===== src/rtl/engine_access_arbiter_if.sv =====
// engine_access_arbiter_if: order, dump and engine handshake bundle around the arbiter
interface engine_access_arbiter_if;
   logic        mkt_valid;
   logic [31:0] mkt_data;
   logic        mkt_last;
   logic        mkt_ready;
   logic        bot_valid;
   logic [31:0] bot_data;
   logic        bot_ready;
   logic        dump_req;
   logic        dump_ack;
   logic        eng_busy;
   logic        eng_valid;
   logic [31:0] eng_data;
   logic        eng_dump_start;
   logic [2:0]  o_state;
   logic [15:0] o_issue_count;
   modport master (
      input  mkt_valid, mkt_data, mkt_last, bot_valid, bot_data, dump_req, eng_busy,
      output mkt_ready, bot_ready, dump_ack, eng_valid, eng_data, eng_dump_start, o_state, o_issue_count
   );
   modport slave (
      output mkt_valid, mkt_data, mkt_last, bot_valid, bot_data, dump_req, eng_busy,
      input  mkt_ready, bot_ready, dump_ack, eng_valid, eng_data, eng_dump_start, o_state, o_issue_count
   );
endinterface


===== src/rtl/engine_access_arbiter.sv =====
// engine_access_arbiter: arbitrates market, bot and book-dump access to the order book engine
module engine_access_arbiter #(
   parameter int MAX_BURST    = 64,
   parameter int DUMP_TIMEOUT = 16
) (
   input logic clk_engine,
   input logic rst_engine,
   engine_access_arbiter_if.master bus
);
   typedef enum logic [2:0] {IDLE = 3'd0, MARKET = 3'd1, BOT = 3'd2, DUMP_START = 3'd3, DUMP_WAIT = 3'd4} state_t;
   localparam int TW = $clog2(DUMP_TIMEOUT + 1);
   state_t        state, state_n;
   logic          last_mkt, last_mkt_n;
   logic          dump_pending, busy_seen, issue_ok, take, dump_issue, dump_done;
   logic [6:0]    burst;
   logic [TW-1:0] wait_cnt;
   // a visible strobe is the gap cycle: nothing issues while the engine is looking at one
   assign issue_ok      = !bus.eng_busy && !bus.eng_valid && !bus.eng_dump_start;
   assign bus.mkt_ready = state == MARKET && issue_ok && bus.mkt_valid;
   assign bus.bot_ready = state == BOT && issue_ok && bus.bot_valid;
   assign take          = bus.mkt_ready || bus.bot_ready;
   assign dump_issue    = state == DUMP_START && issue_ok;
   assign dump_done     = state == DUMP_WAIT && !bus.eng_busy && (busy_seen || wait_cnt == TW'(DUMP_TIMEOUT - 1));
   assign bus.o_state   = state;
   // next-state and grant history
   always_comb begin
      state_n    = state;
      last_mkt_n = last_mkt;
      case (state)
         IDLE:       state_n = dump_pending ? DUMP_START
                             : bus.mkt_valid && (!bus.bot_valid || !last_mkt) ? MARKET
                             : bus.bot_valid ? BOT : IDLE;
         MARKET:     if (bus.mkt_ready && (bus.mkt_last || burst == 7'(MAX_BURST - 1))) begin
                        state_n    = IDLE;
                        last_mkt_n = 1'b1;
                     end
         BOT:        if (bus.bot_ready || !bus.bot_valid) begin
                        state_n    = IDLE;
                        last_mkt_n = bus.bot_ready ? 1'b0 : last_mkt;
                     end
         DUMP_START: state_n = dump_issue ? DUMP_WAIT : DUMP_START;
         DUMP_WAIT:  state_n = dump_done ? IDLE : DUMP_WAIT;
         default:    state_n = IDLE;
      endcase
   end
   // state register; last_grant resets to bot so market wins the first tie
   always_ff @(posedge clk_engine) begin
      if (rst_engine) begin
         state    <= IDLE;
         last_mkt <= 1'b0;
      end else begin
         state    <= state_n;
         last_mkt <= last_mkt_n;
      end
   end
   // engine strobes, issued word, dump bookkeeping and counters
   always_ff @(posedge clk_engine) begin
      if (rst_engine) begin
         dump_pending       <= 1'b0;
         busy_seen          <= 1'b0;
         burst              <= '0;
         wait_cnt           <= '0;
         bus.eng_valid      <= 1'b0;
         bus.eng_data       <= '0;
         bus.eng_dump_start <= 1'b0;
         bus.dump_ack       <= 1'b0;
         bus.o_issue_count  <= '0;
      end else begin
         dump_pending       <= bus.dump_req || (dump_pending && !dump_issue);
         busy_seen          <= state == DUMP_WAIT && (busy_seen || bus.eng_busy);
         burst              <= state == MARKET ? burst + 7'(bus.mkt_ready) : 7'd0;
         wait_cnt           <= state == DUMP_WAIT ? wait_cnt + TW'(1) : '0;
         bus.eng_valid      <= take;
         bus.eng_data       <= bus.mkt_ready ? bus.mkt_data : bus.bot_ready ? bus.bot_data : bus.eng_data;
         bus.eng_dump_start <= dump_issue;
         bus.dump_ack       <= dump_done;
         bus.o_issue_count  <= bus.o_issue_count + 16'(take);
      end
   end
endmodule


===== src/flat_wrapper.sv =====
// flat-port wrapper written by rule: the top's interface ports become plain ports
module engine_access_arbiter_flat 
#(
   parameter int MAX_BURST    = 64,
   parameter int DUMP_TIMEOUT = 16
)
  (clk_engine, rst_engine, bus_mkt_valid, bus_mkt_data, bus_mkt_last, bus_bot_valid, bus_bot_data, bus_dump_req, bus_eng_busy, bus_mkt_ready, bus_bot_ready, bus_dump_ack, bus_eng_valid, bus_eng_data, bus_eng_dump_start, bus_o_state, bus_o_issue_count);
  engine_access_arbiter_if bus_i ();
  input logic clk_engine;
  input logic rst_engine;
  input wire logic [$bits(bus_i.mkt_valid)-1:0] bus_mkt_valid;
  input wire logic [$bits(bus_i.mkt_data)-1:0] bus_mkt_data;
  input wire logic [$bits(bus_i.mkt_last)-1:0] bus_mkt_last;
  input wire logic [$bits(bus_i.bot_valid)-1:0] bus_bot_valid;
  input wire logic [$bits(bus_i.bot_data)-1:0] bus_bot_data;
  input wire logic [$bits(bus_i.dump_req)-1:0] bus_dump_req;
  input wire logic [$bits(bus_i.eng_busy)-1:0] bus_eng_busy;
  output wire logic [$bits(bus_i.mkt_ready)-1:0] bus_mkt_ready;
  output wire logic [$bits(bus_i.bot_ready)-1:0] bus_bot_ready;
  output wire logic [$bits(bus_i.dump_ack)-1:0] bus_dump_ack;
  output wire logic [$bits(bus_i.eng_valid)-1:0] bus_eng_valid;
  output wire logic [$bits(bus_i.eng_data)-1:0] bus_eng_data;
  output wire logic [$bits(bus_i.eng_dump_start)-1:0] bus_eng_dump_start;
  output wire logic [$bits(bus_i.o_state)-1:0] bus_o_state;
  output wire logic [$bits(bus_i.o_issue_count)-1:0] bus_o_issue_count;
  assign bus_i.mkt_valid = bus_mkt_valid;
  assign bus_i.mkt_data = bus_mkt_data;
  assign bus_i.mkt_last = bus_mkt_last;
  assign bus_i.bot_valid = bus_bot_valid;
  assign bus_i.bot_data = bus_bot_data;
  assign bus_i.dump_req = bus_dump_req;
  assign bus_i.eng_busy = bus_eng_busy;
  assign bus_mkt_ready = bus_i.mkt_ready;
  assign bus_bot_ready = bus_i.bot_ready;
  assign bus_dump_ack = bus_i.dump_ack;
  assign bus_eng_valid = bus_i.eng_valid;
  assign bus_eng_data = bus_i.eng_data;
  assign bus_eng_dump_start = bus_i.eng_dump_start;
  assign bus_o_state = bus_i.o_state;
  assign bus_o_issue_count = bus_i.o_issue_count;
  engine_access_arbiter #(.MAX_BURST(MAX_BURST), .DUMP_TIMEOUT(DUMP_TIMEOUT)) u_core (.clk_engine(clk_engine), .rst_engine(rst_engine), .bus(bus_i));
endmodule

===== config.mk =====
export PLATFORM = asap7
export DESIGN_NAME = engine_access_arbiter_flat
export DESIGN_NICKNAME = d
export VERILOG_FILES = /design/src/rtl/engine_access_arbiter_if.sv /design/src/rtl/engine_access_arbiter.sv /design/src/flat_wrapper.sv
export SDC_FILE = /design/constraint.sdc
export NUM_CORES = 1
export LEC_CHECK = 0
export ABC_AREA = 1
export BUFFER_PORTS_ARGS = -buffer_cell BUFx3_ASAP7_75t_R
export CAP_MARGIN = 20
export CORE_ASPECT_RATIO = 1.75
export CORE_UTILIZATION = 45
export CORNER = WC
export CTS_CLUSTER_DIAMETER = 20
export CTS_CLUSTER_SIZE = 40
export DETAILED_ROUTE_END_ITERATION = 8
export PLACE_DENSITY = 0.72
export SLEW_MARGIN = 20
export SYNTH_ARGS = -nofsm -noshare
export SYNTH_HDL_FRONTEND = slang
export SYNTH_SLANG_ARGS = --single-unit
export TNS_END_PERCENT = 20

===== constraint.sdc =====
# times in ps, capacitances in fF
create_clock -name clk_engine -period 450 [get_ports clk_engine]
set_clock_uncertainty 5 [all_clocks]
set_input_delay 45 -clock clk_engine [delete_from_list [all_inputs] [get_ports clk_engine]]
set_output_delay 45 -clock clk_engine [all_outputs]
set_load 1 [all_outputs]

Word-level counts from Yosys, hierarchy flattened --
Index checks and enable logic that the tools add are counted.
Word-level totals: bits in registers 69, bits of input ports 71, output and inout bits 56, logic and storage cells 72
Operators by class: $add $sub $neg 3, equality and inequality tests 9, mux-type cells 14, bitwise gates (word level) 2, reductions and logical operators 33
Operator list (count):
- 32-bit two-way mux | 2
- 3-bit two-way mux | 6
- 16-bit by 1-bit adder with 16-bit output | 1
- 3-bit one-hot mux with 5 select lines | 1
- 1-bit logical AND | 13
- 7-bit by 1-bit adder with 7-bit output | 1
- 7-bit by 6-bit == test with 1-bit output, second input constant | 1
- 1-bit logical OR | 7
- 3-bit by 2-bit == test with 1-bit output, second input constant | 2
- 1-bit zero test | 6
- 5-bit by 1-bit adder with 5-bit output, second input constant | 1
- 5-bit by 4-bit == test with 1-bit output, second input constant | 1
- 2-bit by 1-bit != test with 1-bit output, second input constant | 2
- 4-bit AND reduction | 1
- 2-bit nonzero test | 2
- 2-bit OR reduction | 2
- 3-bit by 1-bit == test with 1-bit output, second input constant | 1
- 3-bit == test, second input constant | 1
- 3-bit zero test | 1
- 1-bit two-way mux | 3
- 2-bit two-way mux | 1
- 2-bit != test, second input constant | 1
- 1-bit inverter | 2
- 1-bit one-hot mux with 2 select lines | 1
- 2-bit AND reduction | 1

Logic depth before layout (Yosys ltp) --
Gate-level depths: netlist of run 1.
word-level depth 8, gate-level depth with buffers 9, depth with buffers taken out 9

Worst setup path after synthesis of run 1 --
OpenSTA, ideal clock, no wires.
path kind reg-to-reg, start register u_core.state[0] (netlist: u_core.bus.o_state[0]), end register u_core.bus.o_issue_count[10] (netlist name), library setup time 28.3 ps, data arrival time 392.7 ps, data required time 416.7 ps, slack 24.0 ps, cell stages (with the launch flop) 8, path buffers 0, clock period less this slack 426.0 ps, path through DFFHQNx1 -> INVx3 -> AND3x4 -> NAND2x2 -> AOI21x1 -> NAND3x1 -> AND2x2 -> OA21x2
On the way: longest elaborated chain between the ends 5, elaborated cells on any way between the ends 8, classes of those cells add/sub (1); eq/ne (2); reduce/logical (5)
RTL lines:
- start, declared | RTL line engine_access_arbiter.sv:12 | state_t state, state_n;
- start signal, assigned | RTL line engine_access_arbiter.sv:52 | state <= state_n;
- 3-bit by 1-bit == test with 1-bit output / 3-bit by 2-bit == test with 1-bit output (equally long branches) | RTL line engine_access_arbiter.sv:19, engine_access_arbiter.sv:20
- 1-bit logical AND (on tied branches) (2 in series) | RTL line engine_access_arbiter.sv:19, engine_access_arbiter.sv:20
- 1-bit logical OR (*) | RTL line engine_access_arbiter.sv:21 | assign take = bus.mkt_ready || bus.bot_ready;
- 16-bit by 1-bit adder with 16-bit output (*) | RTL line engine_access_arbiter.sv:77 | bus.o_issue_count <= bus.o_issue_count + 16'(take);
Mark *: on every way between the ends. The rest lies on a longest branch, timed or not. A chain may end at the register's enable or synchronous reset.

Final worst setup path of run 1 --
start register u_core.state[0] (netlist: u_core.bus.o_state[0]), end output bus_bot_ready
On the way: longest elaborated chain between the ends 3
RTL lines:
- 3-bit by 2-bit == test with 1-bit output | RTL line engine_access_arbiter.sv:20 | assign bus.bot_ready = state == BOT && issue_ok && bus.bot_valid;
- 1-bit logical AND (2 in series) | RTL line engine_access_arbiter.sv:20
- end, declared | RTL line flat_wrapper.sv:19 | output wire logic [$bits(bus_i.bot_ready)-1:0] bus_bot_ready;
No other way between the ends.

==> results of run 1 <==
## report_power, final
group,leakage [nW],internal (mW),switching (mW)
Sequential,177,0.154,0.00507
Clock,30.4,0.0552,0.0454
Combinational,833,0.0396,0.0278
Total,1040,0.248,0.0782
## per-layer routing
metal  track usage  part of all wire  wire length, µm
M7               0                 0                0
M6               0                 0                0
M5          0.0583             0.088               96
M4          0.0242             0.071               77
M3           0.181              0.50              547
M2           0.156              0.34              368
## final timing paths
kind,cells after the start,from,to,slack [ps]
hold reg to reg,1,u_core.bus.o_issue_count[8],u_core.bus.o_issue_count[8],77
setup / recovery,7,u_core.bus.o_state[0],bus_bot_ready,15
hold / removal,5,bus_mkt_valid,u_core.bus.o_state[0],12
setup reg to reg,10,u_core.bus.o_state[0],u_core.bus.o_issue_count[4],16
## cells by family after synthesis
logic type	share of synthesized area
flops	0.396
simple gates	0.226
compound gates	0.278
xor+xnor	0.00631
buf+inv	0.0949
## repair_timing
action	4_1_cts	5_1_grt
gates resized for setup	6	6
setup buffers	5	8
pin swaps	2	3
setup endpoints to repair	2	42
hold buffers	6	0
hold endpoints to repair	10	0
gates cloned	0	0
## flip-flops by register name, summed over array words and instances, names as in the netlist
signal                     count
u_core.bus.eng_data           32
u_core.last_mkt                1
u_core.bus.o_issue_count      16
u_core.burst                   7
u_core.wait_cnt                5
u_core.bus.eng_dump_start      1
u_core.busy_seen               1
u_core.bus.dump_ack            1
u_core.bus.eng_valid           1
u_core.bus.o_state             3
u_core.dump_pending            1
## area by class of cell
cell class	count	share of cell area
Tap cell	102	0.0439
Timing Repair Buffer	155	0.199
Clock buffer	14	0.0256
Inverter	77	0.0523
Multi-Input combinational cell	265	0.382
Sequential cell	69	0.297
## cells in the final DEF, fill, tap and decap left out, drive strengths merged, types with 2 or more instances in the layout
cell type	Yosys	final
BUF	19	169
INV	77	77
OA21	74	74
DFFHQN	69	69
NOR2	53	53
AO21	37	37
NAND2	24	24
AND3	22	22
AOI21	15	15
AND2	15	15
OAI21	9	9
OR3	5	5
AOI211	3	3
NOR3	2	2
XOR2	2	2
## cell usage after synthesis, types with 3 or more instances
master / count
OAI21x1: 9
NOR2x1: 52
AOI211x1: 3
BUFx2: 18
AND3x1: 21
DFFHQNx1: 69
AO21x1: 37
NAND2x1: 22
INVx1: 75
AND2x2: 15
OR3x1: 5
OA21x2: 74
AOI21x1: 15
## critical path: stages (launching register included)
cell and delay (ps):
DFFHQNx1 102, NAND2x1 38, NOR3x1 29, NAND2x1 28, BUFx3 33, INVx3 11, BUFx6f 27, BUFx6f 26
## metrics by stage
| step | cells | setup TNS [ps] |
|---|---|---|
| 2_1_floorplan | 430 | 0 |
| 3_3_place_gp | 649 | 0 |
| 3_5_place_dp | 649 | 0 |
| 4_1_cts | 674 | -0.343 |
| 5_1_grt | 682 | -8.65 |
| 6_report | 682 | 0 |
==> results_dict.tcl, run 1 <==
set metrics [dict create \
    layout_setup_ws_ps 14.8 \
    antennaDiodeCount 0 \
    nNetsFinal 648 \
    fillers 626 \
    dpl-instance-area_um2 64.4 \
    seq_area_um2 20.1 \
    clock_path_buffers 2 \
    grtUsageTotal 0.0859 \
    gr-total-overflow 0 \
    ir_drop_uv 1470 \
    die_area_um2 161 \
    cp_max_fo 6 \
    wirelength_um 1090 \
    worstPathRequired_ps 400 \
    initial_utilization 0.462 \
    die_w_um 10.0 \
    arrival_ps 385 \
    fin_area_um2 67.8 \
    clkSlewWorstSetupHoldPaths_ps 31 \
    critPathCaptureType "output port" \
    p_total_uw 328 \
    portBuffers 126 \
    min_path_type "input port to flip-flop" \
    synth_nets 501 \
    fmaxAchievable_mhz 2300 \
    ys_seq_area_frac 0.396 \
    ys_types 24 \
    p_per_area_nw_per_um2 4830 \
    whs_ps 12.3 \
    grt_pass1_vias 4157 \
    area_growth_pct 33.3 \
    fin_crit_ps 435 \
    yosysWarnings 1 \
    static-leakage-power_nw 1040 \
    clockRootBuffer "BUFx4" \
    async_flop_share 0 \
    place.gp.congestion 0.545 \
    synthTopCellsByArea "DFFHQNx1 (40%), OA21x2 (15%), NOR2x1 (8.9%), INVx1 (6.5%), AO21x1 (6.4%)" \
    clock_latency_ps 89 \
    drtIter0Drc 40 \
    hold_viol 0 \
    grt_pass1_wl_um 1780 \
    slew_headroom 0.608 \
    drtPass1Iterations 4 \
    synth_ff_type "DFFHQNx1" \
    core-area_um2 110 \
    multi_input_area_um2 25.9 \
    critPathKind "flip-flop to output port" \
    die_y_um 16.1 \
    cts_buffers 9 \
    via_count 3969 \
    fin_crit_sh 0.967 \
    cts_tree "built" \
    drcViolationCount 0 \
    rows 51 \
    dp_hpwl_um 855 \
    cp-start-kind "flip-flop" \
    drv_slew 0 \
    final-setup-viol-count 0 \
    max_cap_violations 0 \
    postSynthAreaPerCell_um2 0.118 \
    cts_max_level 3 \
    synth_cells 430 \
    wire_per_inst_um 1.60 \
    synth_top_area_share 0.396 \
    clkSinkCount 69 \
    tightest_slew_ps 125 \
    outcome "completed" \
    ant_nets 0 \
    yosysTopAreaCell "DFFHQNx1" \
    final_util 0.616 \
    place_ws_ps 10.0 \
    grt_max_degree 36 \
    rsz0062_at_grt "true" \
    drive_above_1_share 0.466 \
    netlist_area_um2 50.9 \
    ys_ff_latch 69 \
    ios 127 \
    avgViaCountPerCell 5.82 \
]
No activity file was read; power rests on OpenSTA's default activity.
==> run 2: changes to the inputs <==
--- a/config.mk
+++ b/config.mk
@@ -5,7 +5,6 @@
 export SDC_FILE = /design/constraint.sdc
 export NUM_CORES = 1
 export LEC_CHECK = 0
-export ABC_AREA = 1
 export BUFFER_PORTS_ARGS = -buffer_cell BUFx3_ASAP7_75t_R
 export CAP_MARGIN = 20
 export CORE_ASPECT_RATIO = 1.75
@@ -14,7 +13,7 @@
 export CTS_CLUSTER_DIAMETER = 20
 export CTS_CLUSTER_SIZE = 40
 export DETAILED_ROUTE_END_ITERATION = 8
-export PLACE_DENSITY = 0.72
+export PLACE_DENSITY = 0.71
 export SLEW_MARGIN = 20
 export SYNTH_ARGS = -nofsm -noshare
 export SYNTH_HDL_FRONTEND = slang
==> results_dict.tcl, run 2 <==
set metrics [dict create \
    ys_seq_area_frac 0.361 \
    fin_crit_ps 431 \
    ant_nets 0 \
    rsz0062_at_grt "false" \
    cts_buffers 9 \
    drcViolationCount 0 \
    dp_hpwl_um 951 \
    core-area_um2 122 \
    antennaDiodeCount 0 \
    drtPass1Iterations 4 \
    initial_utilization 0.457 \
    grt_max_degree 35 \
    critPathKind "flip-flop to flip-flop" \
    synthTopCellsByCount "AO21x1 (74), DFFHQNx1 (69), INVx1 (65)" \
    hold_viol 0 \
    die_y_um 16.7 \
    place.gp.congestion 0.544 \
    cp_max_fo 34 \
    ir_drop_uv 1470 \
    clkSlewWorstSetupHoldPaths_ps 34 \
    synth_cells 460 \
    worstPathRequired_ps 530 \
    outcome "completed" \
    p_per_area_nw_per_um2 5230 \
    largestRegisters "u_core.bus.eng_data x32, u_core.bus.o_issue_count x16, u_core.burst x7" \
    wirelength_um 1250 \
    yosysWarnings 1 \
    fin_tns_setup_ps 0 \
    netlist_area_um2 55.8 \
    synth_top_area_share 0.361 \
    placed_cells 647 \
    ios 127 \
    dpl-instance-area_um2 64.6 \
    synthTopCellsByArea "DFFHQNx1 (36%), AO21x1 (12%), OA211x2 (7.3%), OR3x1 (7.1%), INVx1 (5.1%)" \
    final_cells 672 \
    drive_above_1_share 0.454 \
    fillers 701 \
    fmaxAchievable_mhz 2320 \
    clock_path_buffers 2 \
    final_cell_mix "BUFx3 (131), AO21x1 (74), DFFHQNx1 (69)" \
    postSynthAreaPerCell_um2 0.121 \
    grtUsageTotal 0.0875 \
    slew_headroom 0.653 \
    avgViaCountPerCell 6.39 \
    cts_tree "built" \
    fin_crit_sh 0.957 \
    gr-total-overflow 0 \
    die_area_um2 174 \
    rows 54 \
    async_flop_share 0 \
    drv_slew 0 \
    drtIter0Drc 128 \
    synth_nets 531 \
    synth.most_common_cell "AO21x1" \
    clkSinkCount 69 \
    fin_area_um2 67.4 \
    grt_pass1_vias 4210 \
    synth_ff_type "DFFHQNx1" \
    die_w_um 10.4 \
    via_count 4291 \
    max_cap_violations 0 \
    ys_ff_latch 69 \
    grt_pass1_wl_um 1970 \
    largest_reg_flops 32 \
    ys_types 33 \
    critPathCaptureType "flip-flop" \
    static-leakage-power_nw 958 \
    final_common_cell "BUFx3" \
    cp-start-kind "flip-flop" \
    portBuffers 126 \
    clock_latency_ps 90 \
    largest_register "u_core.bus.eng_data" \
    cts_max_level 3 \
    min_path_type "input port to flip-flop" \
    p_total_uw 353 \
    arrival_ps 511 \
    tightest_slew_ps 111 \
    yosysTopAreaCell "DFFHQNx1" \
    wire_per_inst_um 1.86 \
    nNetsFinal 630 \
    clockRootBuffer "BUFx4" \
    area_growth_pct 20.9 \
    final-setup-viol-count 0 \
]
[run 2: layout make-up]
class,instances,area [µm²],share of cell area
timing repair buffer,155,13.3,0.198
sequential,69,20.1,0.299
clock buffer,15,2.03,0.0301
tap,108,3.15,0.0467
multi-input combinational,254,25.5,0.379
inverter,70,3.19,0.0474
clock inverter,1,0.0729,0.00108
[run 2: cell families after synthesis]
| family | share of synthesized area |
|---|---|
| AO/OA/AOI/OAI | 0.249 |
| AND/OR/NAND/NOR | 0.182 |
| buffers and inverters | 0.183 |
| XOR/XNOR | 0.0259 |
| flip-flops | 0.361 |
[run 2: timing repair]
action / 4_1_cts / 5_1_grt
setup buffers: 0 / 5
endpoints found under the hold margin: 9 / 2
hold buffers: 3 / 1
endpoints found under the setup margin: 0 / 2
resized for setup: 0 / 2
[run 2: report_power, final]
| group | switching [mW] | internal [mW] | total, mW |
|---|---|---|---|
| Clock | 0.0499 | 0.0672 | 0.117 |
| Combinational | 0.0346 | 0.0415 | 0.0769 |
| Sequential | 0.00312 | 0.156 | 0.159 |
[run 2: stage by stage]
step	utilization	worst slack [ps]	hold WS, ps
2_1_floorplan	-	5.76	55.5
3_3_place_gp	0.529	30.0	81.5
3_5_place_dp	0.529	27.8	81.6
4_1_cts	0.548	2.72	0.950
5_1_grt	0.552	4.89	5.63
6_report	0.552	19.2	13.8
[run 2: path summary, 6_finish.rpt]
check | startpoint | endpoint | slack [ps] | cells past startpoint
worst max-delay path | u_core.bus.o_state[1] | u_core.bus.eng_data[29] | 19 | 6
worst min-delay path | bus_eng_busy | u_core.busy_seen | 14 | 3
worst max register to register | u_core.bus.o_state[1] | u_core.bus.eng_data[29] | 19 | 6
worst min register to register | u_core.wait_cnt[3] | u_core.wait_cnt[3] | 94 | 2
[run 2: worst max-delay path, stage by stage, from the launching register on]
cell      delay [ps]
DFFHQNx1          94
BUFx2             49
OR4x2             83
AO21x2            46
BUFx6f            43
AO21x1            42
OA211x2           53
[run 2: per-layer routing]
metal  vias up  GRT usage  routed length, µm
M7           -          0                  0
M6           0          0                  0
M5           0     0.0431                 83
M4          86     0.0311                113
M3         301      0.180                617
M2        2174      0.173                439
M1        1730          -                  -
